==> src/rtl/fir_pkg.sv <==
// ---------------------------------------------------------------------------
// fir_pkg
// Shared definitions for the FIR coefficient loader.
//   state_t     : loader sequencing states (IDLE, SETUP, CLK1, GAP1, CLK2,
//                 GAP2, DONE)
//   *_DEF       : default parameter values for coef_loader
//   COEF_BITS   : bits in one coefficient chain load (WIDTH*NTAPS)
//   BIT_CYCLES  : ph1 cycles spent on each shifted bit
//   max2()      : constant helper for sizing counters
// ---------------------------------------------------------------------------
package fir_pkg;

   typedef enum logic [2:0] {
      IDLE  = 3'd0,
      SETUP = 3'd1,
      CLK1  = 3'd2,
      GAP1  = 3'd3,
      CLK2  = 3'd4,
      GAP2  = 3'd5,
      DONE  = 3'd6
   } state_t;

   localparam int WIDTH_DEF = 8;
   localparam int NTAPS_DEF = 4;
   localparam int HIGH_DEF  = 1;
   localparam int GAP_DEF   = 1;

   localparam int COEF_BITS  = WIDTH_DEF * NTAPS_DEF;
   localparam int BIT_CYCLES = 1 + 2 * HIGH_DEF + 2 * GAP_DEF;

   function automatic int max2(input int a, input int b);
      return (a > b) ? a : b;
   endfunction

endpackage

==> src/rtl/coef_phase_gen.sv <==
// ---------------------------------------------------------------------------
// coef_phase_gen
// Sequencer and timer for one load. Walks SETUP -> CLK1 -> GAP1 -> CLK2 ->
// GAP2 for every bit and produces the registered two-phase non-overlapping
// shift clocks.
// Ports:
//   ph1        in  : system clock (rising edge)
//   reset      in  : asynchronous active-low reset
//   go         in  : start accepted this edge (only meaningful in IDLE)
//   last       in  : the bit now being shifted is the final one
//   stop       in  : end the load after the current bit without DONE
//   state      out : current sequencer state (also used for debug)
//   shift_clk1 out : master shift clock, high during CLK1
//   shift_clk2 out : slave shift clock, high during CLK2
//   bit_end    out : high in the final GAP2 cycle of each bit
// ---------------------------------------------------------------------------
module coef_phase_gen
   import fir_pkg::*;
#(
   parameter int HIGH_CYCLES = HIGH_DEF,
   parameter int GAP_CYCLES  = GAP_DEF
) (
   input  logic   ph1,
   input  logic   reset,
   input  logic   go,
   input  logic   last,
   input  logic   stop,
   output state_t state,
   output logic   shift_clk1,
   output logic   shift_clk2,
   output logic   bit_end
);

   localparam int TW = $clog2(max2(HIGH_CYCLES, GAP_CYCLES) + 1);
   localparam logic [TW-1:0] H_LAST = TW'(HIGH_CYCLES - 1);
   localparam logic [TW-1:0] G_LAST = TW'(GAP_CYCLES - 1);

   logic [TW-1:0] tmr;

   assign bit_end = (state == GAP2) && (tmr == G_LAST);

   // Clock outputs are assigned on the same edge that enters/leaves the
   // CLK phases, so they line up exactly with the registered state.
   always_ff @(posedge ph1 or negedge reset) begin
      if (!reset) begin
         state      <= IDLE;
         tmr        <= '0;
         shift_clk1 <= 1'b0;
         shift_clk2 <= 1'b0;
      end else begin
         case (state)
            IDLE: begin
               if (go) state <= SETUP;
            end
            SETUP: begin
               state      <= CLK1;
               tmr        <= '0;
               shift_clk1 <= 1'b1;
            end
            CLK1: begin
               if (tmr == H_LAST) begin
                  state      <= GAP1;
                  tmr        <= '0;
                  shift_clk1 <= 1'b0;
               end else begin
                  tmr <= tmr + 1'b1;
               end
            end
            GAP1: begin
               if (tmr == G_LAST) begin
                  state      <= CLK2;
                  tmr        <= '0;
                  shift_clk2 <= 1'b1;
               end else begin
                  tmr <= tmr + 1'b1;
               end
            end
            CLK2: begin
               if (tmr == H_LAST) begin
                  state      <= GAP2;
                  tmr        <= '0;
                  shift_clk2 <= 1'b0;
               end else begin
                  tmr <= tmr + 1'b1;
               end
            end
            GAP2: begin
               if (tmr == G_LAST) begin
                  tmr <= '0;
                  if (stop)      state <= IDLE;
                  else if (last) state <= DONE;
                  else           state <= SETUP;
               end else begin
                  tmr <= tmr + 1'b1;
               end
            end
            DONE: begin
               state <= IDLE;
            end
            default: begin
               state      <= IDLE;
               tmr        <= '0;
               shift_clk1 <= 1'b0;
               shift_clk2 <= 1'b0;
            end
         endcase
      end
   end

endmodule

==> src/rtl/coef_loader.sv <==
// ---------------------------------------------------------------------------
// coef_loader
// Loads the FIR coefficient shift chain: latches NTAPS packed coefficients
// and shifts them out MSB first on shiftIn, qualified by the two-phase
// non-overlapping clocks shiftClk1/shiftClk2.
// Optional feature macro: COEF_LOADER_ABORT_EN (adds the abort input).
// Ports:
//   ph1       in  : system clock (rising edge)
//   reset     in  : asynchronous active-low reset
//   start     in  : load request, sampled only while busy=0
//   coefIn    in  : {c[NTAPS-1], ..., c[1], c[0]}
//   abort     in  : (COEF_LOADER_ABORT_EN only) finish current bit then stop
//   shiftIn   out : serial data to the first coefficient register
//   shiftClk1 out : master shift clock
//   shiftClk2 out : slave shift clock
//   busy      out : load in progress
//   done      out : one-cycle pulse after the final bit
//   dbg_state out : sequencer state
// Handshake: a load is accepted on any rising ph1 edge with start=1 while the
// sequencer is IDLE (busy=0); busy rises the next cycle and stays high
// through the DONE cycle, during which start is not accepted.
// ---------------------------------------------------------------------------
module coef_loader
   import fir_pkg::*;
#(
   parameter int WIDTH       = WIDTH_DEF,
   parameter int NTAPS       = NTAPS_DEF,
   parameter int HIGH_CYCLES = HIGH_DEF,
   parameter int GAP_CYCLES  = GAP_DEF
) (
   input  logic                   ph1,
   input  logic                   reset,
   input  logic                   start,
   input  logic [WIDTH*NTAPS-1:0] coefIn,
`ifdef COEF_LOADER_ABORT_EN
   input  logic                   abort,
`endif
   output logic                   shiftIn,
   output logic                   shiftClk1,
   output logic                   shiftClk2,
   output logic                   busy,
   output logic                   done,
   output state_t                 dbg_state
);

   localparam int NB = WIDTH * NTAPS;
   localparam int CW = (NB > 1) ? $clog2(NB) : 1;
   localparam logic [CW-1:0] LAST_BIT = CW'(NB - 1);

   state_t        state;
   logic          go;
   logic          last;
   logic          stop;
   logic          bit_end;
   logic [NB-1:0] shadow;
   logic [CW-1:0] bit_cnt;

   assign go        = start && (state == IDLE);
   assign last      = (bit_cnt == '0);
   assign dbg_state = state;

`ifdef COEF_LOADER_ABORT_EN
   // Remembers an abort seen anywhere in the current bit so the bit can run
   // to the end of GAP2 before the load is dropped.
   logic abort_pend;

   assign stop = abort | abort_pend;

   always_ff @(posedge ph1 or negedge reset) begin
      if (!reset) begin
         abort_pend <= 1'b0;
      end else if ((state == IDLE) || bit_end) begin
         abort_pend <= 1'b0;
      end else if (abort && (state != DONE)) begin
         abort_pend <= 1'b1;
      end
   end
`else
   assign stop = 1'b0;
`endif

   coef_phase_gen #(
      .HIGH_CYCLES (HIGH_CYCLES),
      .GAP_CYCLES  (GAP_CYCLES)
   ) u_phase (
      .ph1        (ph1),
      .reset      (reset),
      .go         (go),
      .last       (last),
      .stop       (stop),
      .state      (state),
      .shift_clk1 (shiftClk1),
      .shift_clk2 (shiftClk2),
      .bit_end    (bit_end)
   );

   // shiftIn only moves on the go edge and on bit_end edges, both of which
   // fall outside the CLK phases, so data is stable under every clock pulse.
   always_ff @(posedge ph1 or negedge reset) begin
      if (!reset) begin
         shadow  <= '0;
         bit_cnt <= '0;
         shiftIn <= 1'b0;
         busy    <= 1'b0;
         done    <= 1'b0;
      end else begin
         done <= 1'b0;
         if (go) begin
            shadow  <= coefIn;
            bit_cnt <= LAST_BIT;
            shiftIn <= coefIn[NB-1];
            busy    <= 1'b1;
         end else if (state == DONE) begin
            busy <= 1'b0;
         end else if (bit_end) begin
            if (stop) begin
               busy    <= 1'b0;
               shiftIn <= 1'b0;
            end else if (last) begin
               done    <= 1'b1;
               shiftIn <= 1'b0;
            end else begin
               bit_cnt <= bit_cnt - 1'b1;
               shadow  <= {shadow[NB-2:0], 1'b0};
               shiftIn <= shadow[NB-2];
            end
         end
      end
   end

endmodule

==> config.mk <==
export PLATFORM = asap7
export DESIGN_NAME = coef_loader
export DESIGN_NICKNAME = d
export VERILOG_FILES = /design/src/rtl/fir_pkg.sv /design/src/rtl/coef_phase_gen.sv /design/src/rtl/coef_loader.sv
export SDC_FILE = /design/constraint.sdc
export NUM_CORES = 1
export LEC_CHECK = 0
export ABC_AREA = 1
export CORE_ASPECT_RATIO = 0.5
export CORE_UTILIZATION = 45
export CORNER = TC
export DETAILED_ROUTE_END_ITERATION = 10
export DONT_BUFFER_PORTS = 1
export PLACE_DENSITY_LB_ADDON = 0.1
export SLEW_MARGIN = 20
export SYNTH_ARGS = -nofsm -noshare
export SYNTH_HDL_FRONTEND = slang
export SYNTH_SLANG_ARGS = --single-unit
==> constraint.sdc <==
# times in ps, capacitances in fF
create_clock -name ph1 -period 380 [get_ports ph1]
set_clock_uncertainty 5 [all_clocks]
set_input_delay 76 -clock ph1 [delete_from_list [all_inputs] [get_ports ph1]]
set_output_delay 76 -clock ph1 [all_outputs]
set_load 2 [all_outputs]
==> results of run 1 <==
-- through the flow --
stage	total power [mW]	std cells	hold slack (ps)	setup slack [ps]
5_1_grt	0.182	429	11.1	56.6
3_5_place_dp	0.0937	420	50.5	72.1
6_report	0.175	429	14.3	67.9
3_3_place_gp	0.0936	420	50.6	77.1
4_1_cts	0.177	429	13.0	69.3
2_1_floorplan	0.0928	378	49.0	95.0
-- cells in the mapped netlist, drive strengths merged --
| cell type | instances |
|---|---|
| AND3 | 2 |
| AO21 | 4 |
| AO22 | 1 |
| AOI21 | 10 |
| BUF | 14 |
| DFFASRHQN | 44 |
| INV | 78 |
| NAND2 | 98 |
| NAND3 | 2 |
| NOR2 | 18 |
| NOR3 | 1 |
| OA21 | 2 |
| OAI21 | 55 |
| OAI22 | 1 |
| OR3 | 3 |
| TIEHI | 1 |
| XOR2 | 1 |
-- power by group --
part	leakage, nW	switching [mW]	internal, mW
clock	0.972	0.0437	0.0378
sequential	6.58	0.000304	0.0802
combinational	28.5	0.0114	0.00194
total	36.1	0.0553	0.120
-- sequential cells by signal, indices dropped and copies added, names as in the netlist --
signal,cells
shadow,31
bit_cnt,5
u_phase.state,3
busy,1
done,1
shiftIn,1
u_phase.shift_clk1,1
u_phase.shift_clk2,1
-- layout make-up --
class	instances	share of cell area
multi-input cells	198	0.455
flip-flops and latches	44	0.362
inverters	78	0.0765
tie cells	44	0.0417
well taps	50	0.0316
clock buffers	8	0.0180
repair buffers	7	0.0155
-- critical path: cells and delay by family, from the launching register on --
kind | cells | cell delay [ps]
AOI/OAI and AO/OA | 1 | 17
DFF | 1 | 91
buffers and inverters | 3 | 90
and+or+nand+nor | 3 | 84
-- metal layers --
| metal | vias up | wire [um] | global-route usage |
|---|---|---|---|
| M6 | 0 | 0 | 0 |
| M5 | 0 | 30 | 0.0190 |
| M4 | 41 | 60 | 0.0289 |
| M1 | 1035 | - | - |
| M2 | 1484 | 302 | 0.158 |
| M3 | 112 | 345 | 0.126 |
| M7 | - | 0 | 0 |
-- how the worst max path moves through the flow --
| stage | start | endpoint | slack, ps | cells past startpoint |
|---|---|---|---|---|
| floorplan | u_phase.state[0]$_DFFE_PN0P_ | shadow[11]$_DFFE_PN0P_ | 95 | 7 |
| global placement | u_phase.state[0]$_DFFE_PN0P_ | shadow[9]$_DFFE_PN0P_ | 77 | 7 |
| detailed placement | u_phase.state[0]$_DFFE_PN0P_ | shadow[12]$_DFFE_PN0P_ | 72 | 7 |
| CTS | u_phase.state[0]$_DFFE_PN0P_ | shadow[2]$_DFFE_PN0P_ | 69 | 7 |
| global route | u_phase.state[0]$_DFFE_PN0P_ | shadow[2]$_DFFE_PN0P_ | 57 | 7 |
| finish | u_phase.state[0]$_DFFE_PN0P_ | shadow[12]$_DFFE_PN0P_ | 68 | 7 |
-- kinds of logic (layout without fill, tap and decap cells) --
kind of cell,count (synthesis),after routing,synth area share
DFF,44,44,0.390
other,1,44,0.00102
and+or+nand+nor,124,124,0.290
buffers and inverters,92,93,0.118
AOI/OAI and AO/OA,73,73,0.197
xor gates and xnor gates,1,1,0.00375
-- timing repair --
action,in CTS,in global routing
endpoints found under the hold margin,44,0
hold buffers,1,0
setup buffers,0,0
==> results list, run 1 <==
- The run finished with clean final reports.
* Number of buffers on the longest clock path: 2
- Post-synthesis register bit count: 44
- Setup repair after global routing missed its margin: no
- STA classifies the critical path endpoint as a register.
* Fraction of the cycle the final worst path needs: 0.821
* Most frequent standard cell in the layout excluding fill and tap cells: NAND2x1_ASAP7_75t_R
- Adding up every negative setup slack in the final design gives 0 ps.
- Buffer type at the clock tree root: BUFx4_ASAP7_75t_R
- Mean routed wirelength per cell: 1.72 um
* Violation count after the first detailed-route iteration: 40
* Area of all placed cells without fillers: 46.1 um^2
* Maximum number of pins on one net before global-route repair: 45
* Per-cell via count in the routed design: 6.23
* Share of the core filled with cells in the final layout: 0.498
- Hold Violations, Final: 0
- Count of input and output buffers: 0
- TritonCTS built the clock tree.
* Biggest area contributors in the synthesized netlist: DFFASRHQNx1_ASAP7_75t_R 39%, NAND2x1_ASAP7_75t_R 16%, OAI21x1_ASAP7_75t_R 15%
- Among the stages of the critical path, the cell type that occurs most often is INVx3_ASAP7_75t_R.
- Clock transition at the registers of the reported paths: 26 ps
* Number of top-level pins: 43
- MaxCap Viol Count: 0
* Path type of the worst min-delay path: in -> reg
* All-layer global routing usage: 0.0679
- In this run the register-to-register setup slack is 68 ps.
* Hold Path Stages: 2
- Total length of routed wires: 738 um
- Post-cts gate resize count: 0
* Share of post-route cells with drive strength above 1: 0.116
* H-tree levels: 2
* Net count of the finished layout: 413
- Commonest non-fill, non-tap cells in the layout: 78 x NAND2x1_ASAP7_75t_R, 74 x INVx1_ASAP7_75t_R, 55 x OAI21x1_ASAP7_75t_R
* Sequence of cells on the critical path: INVx3, NAND3x1, INVx3, AOI21x1, BUFx6f, NAND2x1, NAND2x2
- Post-Syn Area per Cell: 0.128 um^2
- Worst Path Max Fanout: 32
- Number of nets with antenna violations after routing: 0
- Slew at the pin with the worst max-slew slack: 196 ps
- Startpoint of the most critical hold path: coefIn[0]
- 0 antenna diodes ended up in the layout.
- Global-route wire length before repair: 1.20 mm
* Area overhead of the layout relative to synthesis: 7.84%
- Die area: 140 um^2
- The die is 15.8 um wide.
- For this configuration, the core starts out at a cell density of 0.462.
- Pre-Repair DR Iteration Count: 2
- STA puts the critical path data required time at 415 ps.
* Sink Count: 44
- Startpoint of the lowest-slack register-to-register path: u_phase.state[0]$_DFFE_PN0P_
* Count of vias placed by the detailed router: 2672
* Fillcell total: 512
- Critical Path Slowest Stage Cell: DFFASRHQNx1_ASAP7_75t_R
* Number of setup violations in the final report: 0
- PD cells: 3800 nW/um^2
* Final RePlAce weighted congestion: 0.549
- The worst-case IR drop observed on VDD is 0.00132 V.
- The worst pin sits at a relative slew slack of 0.389.
- For the finished layout, the period the worst path requires is 312 ps.
* Gate count after technology mapping: 335
* Area occupied by multi-input gates: 21.0 um^2
- Destination of the worst hold path: shadow[0]$_DFFE_PN0P_
* Crit-path max cell delay: 91 ps
- For this run the aggregate overflow at the end of global routing stands at 0.
- Number of distinct standard cells referenced by the synthesized netlist: 24
- Leakage power figure: 36.1 nW
- Skew-Pair Late Insertion Delay: 57 ps
* Area of the placeable core: 92.6 um^2
- Setup CP Type: reg -> reg
- In this run the cell area measured after placement is 45.2 um^2.
- HPWL after detailed placement: 507 um
* Vias in the first global route: 2640
- Summing all flip-flop and latch instances after layout gives 16.7 um^2.
- In this run the core area contains 25 standard-cell rows.
- Share of the yosys chip area belonging to registers: 0.390
- Pins Over Slew Limit: 0
* Count of yosys warnings during synthesis: 1
- FF-to-FF path depth: 7
- Dominant cell type by area after synthesis: DFFASRHQNx1_ASAP7_75t_R
* Chip height: 8.89 um
* Critical path launch point type: register
- Num CTS Buffers: 5
- Data arrival at the endpoint of the critical path: 347 ps
- Proportion of netlist area held by the largest area contributor: 0.390
* DRC violations left: 0
- The cell area that synthesis handed to floorplanning was 42.8 um^2.
- Timing would allow up to 3.20 GHz.
- Worst flop-to-flop path endpoint: shadow[12]$_DFFE_PN0P_
Power figures use the tool's default switching activity.
==> run 2, diff against run 1 <==
==> constraint.sdc (replaced) <==
# times in ps, capacitances in fF
create_clock -name ph1 -period 325 [get_ports ph1]
set_clock_uncertainty 5 [all_clocks]
set_input_delay 65 -clock ph1 [delete_from_list [all_inputs] [get_ports ph1]]
set_output_delay 65 -clock ph1 [all_outputs]
set_load 2 [all_outputs]
==> results list, run 2 (same netlist as run 1, synthesis figures left out) <==
- Run status: finished, final reports clean
* HPWL after detailed placement: 523 um
- Of the cells placed in the final design, the portion with a size suffix greater than 1 is 0.125.
- Number of buffers on the longest clock path: 2
* Sequential group share of total power: 0.440
- The routed layout has 2695 vias.
* Number of diodes: 0
- The library cell used most frequently in the layout, excluding fill and tap cells, is NAND2x1_ASAP7_75t_R.
- Walking the worst path, the cells encountered are NAND3x1, INVx3, AOI21x1, BUFx6f, NAND2x1, NAND2x2.
- Data required time at the worst endpoint: 360 ps
- Fraction of the cycle the final worst path needs: 0.946
- The total overflow left after global routing is 0.
- Vias in the first global route: 2606
* Critical path launch point type: register
- Setup repair after global routing left no endpoint under its margin.
- Measured against its own limit, the worst slew margin works out to 0.348.
* Leakage power figure: 36.9 nW
* Global-route wire length before repair: 1.22 mm
* Data arrival at the endpoint of the critical path: 343 ps
- Sink Count: 44
- Die area: 140 um^2
- Violation count after the first detailed-route iteration: 32
- Counting flops per register, the top entry is shadow.
- Summing all multi-input logic gate instances after layout gives 21.0 um^2.
- Cell family with most CP delay: simple AND/OR/NAND/NOR gates
- The number of buffers and inverters on the critical path is 2.
- Entering global routing, the biggest net connects 45 pins.
* Pre-Repair DR Iteration Count: 3
- Relative to the synthesized area, the layout overhead comes to 8.86%.
- Total length of routed wires: 745 um
- After detailed routing, the M3 layer carries 343 um of wire.
* Clock transition at the registers of the reported paths: 26 ps
- Post-cts gate resize count: 0
* Portion of total power attributed to combinational logic: 0.074
- Setup total negative slack on the finished layout was measured at 0 ps.
- Switching power total: 0.0679 mW
* Skew-Pair Late Insertion Delay: 58 ps
- H-tree levels: 2
- Hold Violations, Final: 0
- In the routed design, unresolved DRC markers number 0.
* Crit. End Element: register
* Net count of the finished layout: 417
* Clock tree from TritonCTS: done
* Buffer type at the clock tree root: BUFx4_ASAP7_75t_R
- Number of setup violations in the final report: 0
- Slew at the pin with the worst max-slew slack: 209 ps
- Detailed routing placed a total of 50 um of wire on M4.
- Count of input and output buffers: 0
- Clock network power share: 0.486
* MaxCap Viol Count: 0
- All-layer global routing usage: 0.0690
- Setup CP Type: reg -> reg
- Commonest non-fill, non-tap cells in the layout: 78 x NAND2x1_ASAP7_75t_R, 74 x INVx1_ASAP7_75t_R, 55 x OAI21x1_ASAP7_75t_R
- Timing would allow up to 3.25 GHz.
- Mean routed wirelength per cell: 1.72 um
- Crit-path max cell delay: 93 ps
* Fillcell total: 515
- In this run the horizontal extent of the chip is 15.8 um.
* Per-cell via count in the routed design: 6.22
* Number of nets with antenna violations after routing: 0
- The largest individual stage delay along the critical path comes from the cell DFFASRHQNx1_ASAP7_75t_R.
- The floorplan step set the die height to 8.89 um.
- IR analysis of the VDD net gives a maximum drop of 0.00209 V.
- Routed length on M2: 316 um
* Num CTS Buffers: 5
- The register with the most flip-flops in the layout has 31 of them.
- Registers with the most flip-flops: shadow: 31 flops, bit_cnt: 5 flops, u_phase.state: 3 flops
- The worst hold path belongs to the class in -> reg.
* Area of the placeable core: 92.6 um^2
* Post-layout minimum cycle time: 307 ps
- Across the whole layout, storage elements account for 16.7 um^2.
- Number of top-level pins: 43
- Cell internal power was estimated by the tool at 0.146 mW.
- Dividing total power by cell area gives a power density of 4590 nW/um^2.
* Worst Path Max Fanout: 32
* Pins Over Slew Limit: 0
- Final RePlAce weighted congestion: 0.538
- Of the total power, the share spent switching nets is 0.318.
* Design Power: 0.214 mW
- For this configuration, the core starts out at a cell density of 0.462.
- Once layout is complete, the utilization of the core stands at 0.503.
- The floorplan has 25 rows.
run 2: cell count changes in the layout (fill, tap and decap cells not counted), sizes merged:
| cell | before | now |
|---|---|---|
| BUF | 15 | 18 |
| INV | 78 | 79 |
run 2: final timing paths:
kind,start,to,slack (ps),cells past startpoint
min in group asynchronous,reset,done$_DFF_PN0_,33,1
hold reg to reg,shadow[30]$_DFFE_PN0P_,shiftIn$_DFFE_PN0P_,50,1
setup reg to reg,u_phase.state[1]$_DFFE_PN0P_,shadow[5]$_DFFE_PN0P_,18,6
max in group asynchronous,reset,shadow[6]$_DFFE_PN0P_,233,1
hold / removal,coefIn[8],shadow[8]$_DFFE_PN0P_,16,4
setup / recovery,u_phase.state[1]$_DFFE_PN0P_,shadow[5]$_DFFE_PN0P_,18,6
run 2: per-stage QoR:
stage | hold slack [ps] | instances | cell area, um^2 | setup slack [ps]
2_1_floorplan | 38.8 | 378 | 44.7 | 40.0
3_5_place_dp | 39.6 | 422 | 45.3 | 14.6
6_report | 15.9 | 433 | 46.6 | 17.6
4_1_cts | 14.4 | 432 | 46.4 | 12.3
3_3_place_gp | 39.8 | 422 | 45.3 | 20.4
5_1_grt | 13.8 | 433 | 46.6 | 9.85
run 2: per-layer routing:
| metal | track usage | vias to the layer above | part of all wire |
|---|---|---|---|
| M1 | - | 1043 | - |
| M2 | 0.161 | 1509 | 0.42 |
| M3 | 0.129 | 106 | 0.46 |
| M4 | 0.0263 | 37 | 0.067 |
| M5 | 0.0211 | 0 | 0.044 |
| M6 | 0 | 0 | 0 |
| M7 | 0 | - | 0 |
run 2: what timing repair did:
| item | CTS | global route |
|---|---|---|
| hold buffers | 2 | 0 |
| setup buffers | 0 | 1 |
| setup endpoints to repair | 0 | 4 |
| hold endpoints to repair | 45 | 0 |
run 2: area by class of cell:
cell class	count	share of cell area
inverter	78	0.0758
tie	44	0.0413
timing repair buffer	11	0.0225
clock buffer	7	0.0185
tap	50	0.0313
multi-input combinational	198	0.451
sequential	44	0.358
clock inverter	1	0.00157
run 2: worst reg2reg max path: stages (launching register included):
cell and delay [ps]:
DFFASRHQNx1_ASAP7_75t_R 93, NAND3x1_ASAP7_75t_R 62, INVx3_ASAP7_75t_R 21, AOI21x1_ASAP7_75t_R 17, BUFx6f_ASAP7_75t_R 38, NAND2x1_ASAP7_75t_R 38
NAND2x2_ASAP7_75t_R 17
run 2: power by group through the flow:
stage                     Clock (mW)  Combinational [mW]  Sequential [mW]
after floorplan                    0              0.0114           0.0972
final                          0.104              0.0158           0.0941
after global placement             0              0.0122           0.0972
after detailed placement           0              0.0123           0.0972
after CTS                      0.106              0.0159           0.0941
after global routing           0.111              0.0171           0.0940
==> run 3, diff against run 2 <==
==> constraint.sdc (replaced) <==
# times in ps, capacitances in fF
create_clock -name ph1 -period 310 [get_ports ph1]
set_clock_uncertainty 5 [all_clocks]
set_input_delay 62 -clock ph1 [delete_from_list [all_inputs] [get_ports ph1]]
set_output_delay 62 -clock ph1 [all_outputs]
set_load 2 [all_outputs]
==> results list, run 3 (same netlist as run 1, synthesis figures left out) <==
- Slew at the pin with the worst max-slew slack: 207 ps
- Switching power total: 0.0721 mW
- Per-cell via count in the routed design: 6.23
- Routed length on M2: 306 um
- The number of antenna diodes in the final layout is 0.
- After clock tree synthesis, the repair step resized 0 gates.
- Count of vias placed by the detailed router: 2711
* Worst VDD drop: 0.00207 V
- Once detail routing completed, the nets flagged for antenna violations numbered 0.
- HPWL after detailed placement: 536 um
- MaxCap Viol Count: 0
- Registers with the most flip-flops: shadow: 31 flops, bit_cnt: 5 flops, u_phase.state: 3 flops
- In this run the horizontal extent of the chip is 15.8 um.
- In this run, the number of DRC markers left after iteration 0 of detailed routing was 59.
* Achievable frequency: 3.41 GHz
- Most frequent standard cell in the layout excluding fill and tap cells: NAND2x1_ASAP7_75t_R
* Count of non-filler cells in the finished layout: 435
* Number of buffers added to fix hold violations after cts: 2
* Data required time at the worst endpoint: 346 ps
- Ranked by flip-flop count, first place goes to shadow.
* Post-Place Setup Slack: 19.9 ps
- The smallest clock period supported by the final layout is computed as 293 ps.
* Count of input and output buffers: 0
* Clock transition at the registers of the reported paths: 28 ps
* Post-CTS setup buffer count: 0
* Max-slew headroom: 0.354
- Setup repair after global routing missed its margin: no
- Of the total power, the share spent switching nets is 0.320.
* H-tree levels: 2
- The final number of max-transition violations is 0.
- Wire length on M3: 358 um
- Leakage power figure: 37.6 nW
* Num CTS Buffers: 5
- Setup CP Type: reg -> reg
- Fillcell total: 513
- GR Overflow Total: 0
* Cell-internal power: 0.153 mW
* Skew-Pair Late Insertion Delay: 58 ps
- For the worst setup path, the data arrival time is 329 ps.
- Run status: finished, final reports clean
* Clock network power share: 0.488
- The number of placed instances, taps included, is 425.
- PD cells: 4810 nW/um^2
* DRC violations left: 0
- No sink is reached through more buffers than the 2 on the longest clock path.
- Summed over all failing endpoints, the final setup total negative slack is 0 ps.
- Detail Route M4 WL: 58 um
- The total area inside the core boundary comes to 92.6 um^2.
- Total length of routed wires: 756 um
* Path type of the worst min-delay path: in -> reg
- Global-route wire length before repair: 1.25 mm
- Row cnt: 25
- The via count of the first global-routing pass was 2624.
* Clock tree from TritonCTS: done
- Along the worst path, the maximum fanout reaches 11.
- For this configuration, the core starts out at a cell density of 0.462.
- Crit. End Element: register
- Across the whole layout, storage elements account for 16.7 um^2.
- The worst setup path is launched from a register.
- The die covers 140 um^2.
- Before antenna repair, the detailed router went through 3 iterations.
- Buffer type at the clock tree root: BUFx4_ASAP7_75t_R
* Number of flip-flops in the largest register: 31
- Of the total power, combinational logic draws 0.074.
- The share of total power dissipated in sequential elements is 0.438.
- Final RePlAce weighted congestion: 0.551
- In the final layout, the share of cells above drive strength 1 is 0.130.
- Area occupied by multi-input gates: 21.0 um^2
- Maximum number of pins on one net before global-route repair: 45
- Mean routed wirelength per cell: 1.74 um
- In the finished design, the share of the clock period the worst path needs comes to 0.945.
- The area growth from synthesis to layout is 9.41%.
- The final layout contains 419 nets.
- All-layer global routing usage: 0.0706
* Chip height: 8.89 um
* Commonest non-fill, non-tap cells in the layout: 78 x NAND2x1_ASAP7_75t_R, 74 x INVx1_ASAP7_75t_R, 55 x OAI21x1_ASAP7_75t_R
- The final-report hold violation count is 0.
- During I/O placement, the number of pins put on the boundary was 43.
* Sink Count: 44
- PnR worst setup slack: 17.0 ps
- Number of setup violations in the final report: 0
==> run 3: changes by cell type in the layout (fill, tap and decap cells not counted) <==
cell / before / now
BUFx3_ASAP7_75t_R: 7 / 8
BUFx6f_ASAP7_75t_R: 2 / 3
==> run 3: path summary, 6_finish.rpt <==
kind	start	endpoint	slack [ps]	depth (start not counted)
min	coefIn[6]	shadow[6]$_DFFE_PN0P_	11	4
min in group asynchronous	reset	u_phase.shift_clk1$_DFFE_PN0P_	35	1
min reg2reg	shadow[30]$_DFFE_PN0P_	shiftIn$_DFFE_PN0P_	50	1
max reg2reg	u_phase.state[0]$_DFFE_PN0P_	shadow[12]$_DFFE_PN0P_	17	7
max in group asynchronous	reset	shadow[14]$_DFFE_PN0P_	222	1
max	u_phase.state[0]$_DFFE_PN0P_	shadow[12]$_DFFE_PN0P_	17	7
==> run 3: cell type report <==
type | count | area share
Sequential cell | 44 | 0.356
Clock inverter | 1 | 0.00156
Clock buffer | 7 | 0.0184
Tie cell | 44 | 0.0411
Tap cell | 50 | 0.0312
Inverter | 78 | 0.0754
Multi-Input combinational cell | 198 | 0.449
Timing Repair Buffer | 13 | 0.0274
==> run 3: power groups by stage <==
stage	clock [mW]	combinational [mW]	sequential [mW]
after global routing	0.116	0.0179	0.0986
after CTS	0.112	0.0166	0.0986
after global placement	0	0.0129	0.102
final	0.110	0.0166	0.0986
after detailed placement	0	0.0129	0.102
after floorplan	0	0.0119	0.102
==> run 3: layer usage <==
| layer | global-route usage | part of all wire |
|---|---|---|
| M3 | 0.133 | 0.47 |
| M7 | 0 | 0 |
| M6 | 0 | 0 |
| M2 | 0.166 | 0.40 |
| M4 | 0.0272 | 0.077 |
| M5 | 0.0193 | 0.042 |
==> run 3: critical path, cell delays in order, from the launching register on <==
cell and delay (ps):
DFFASRHQNx1_ASAP7_75t_R 91, INVx3_ASAP7_75t_R 26, NAND3x1_ASAP7_75t_R 29, INVx3_ASAP7_75t_R 16, AOI21x1_ASAP7_75t_R 28, BUFx3_ASAP7_75t_R 42, NAND2x1_ASAP7_75t_R 20, NAND2x2_ASAP7_75t_R 15
==> run 3: through the flow <==
step	util	hold WS (ps)	area (um^2)	total power, mW
after floorplan	-	35.8	44.7	0.114
after global placement	0.494	36.6	45.7	0.115
after detailed placement	0.494	36.6	45.7	0.115
after CTS	0.506	10.5	46.8	0.227
after global routing	0.506	10.7	46.8	0.232
final	0.506	10.6	46.8	0.225
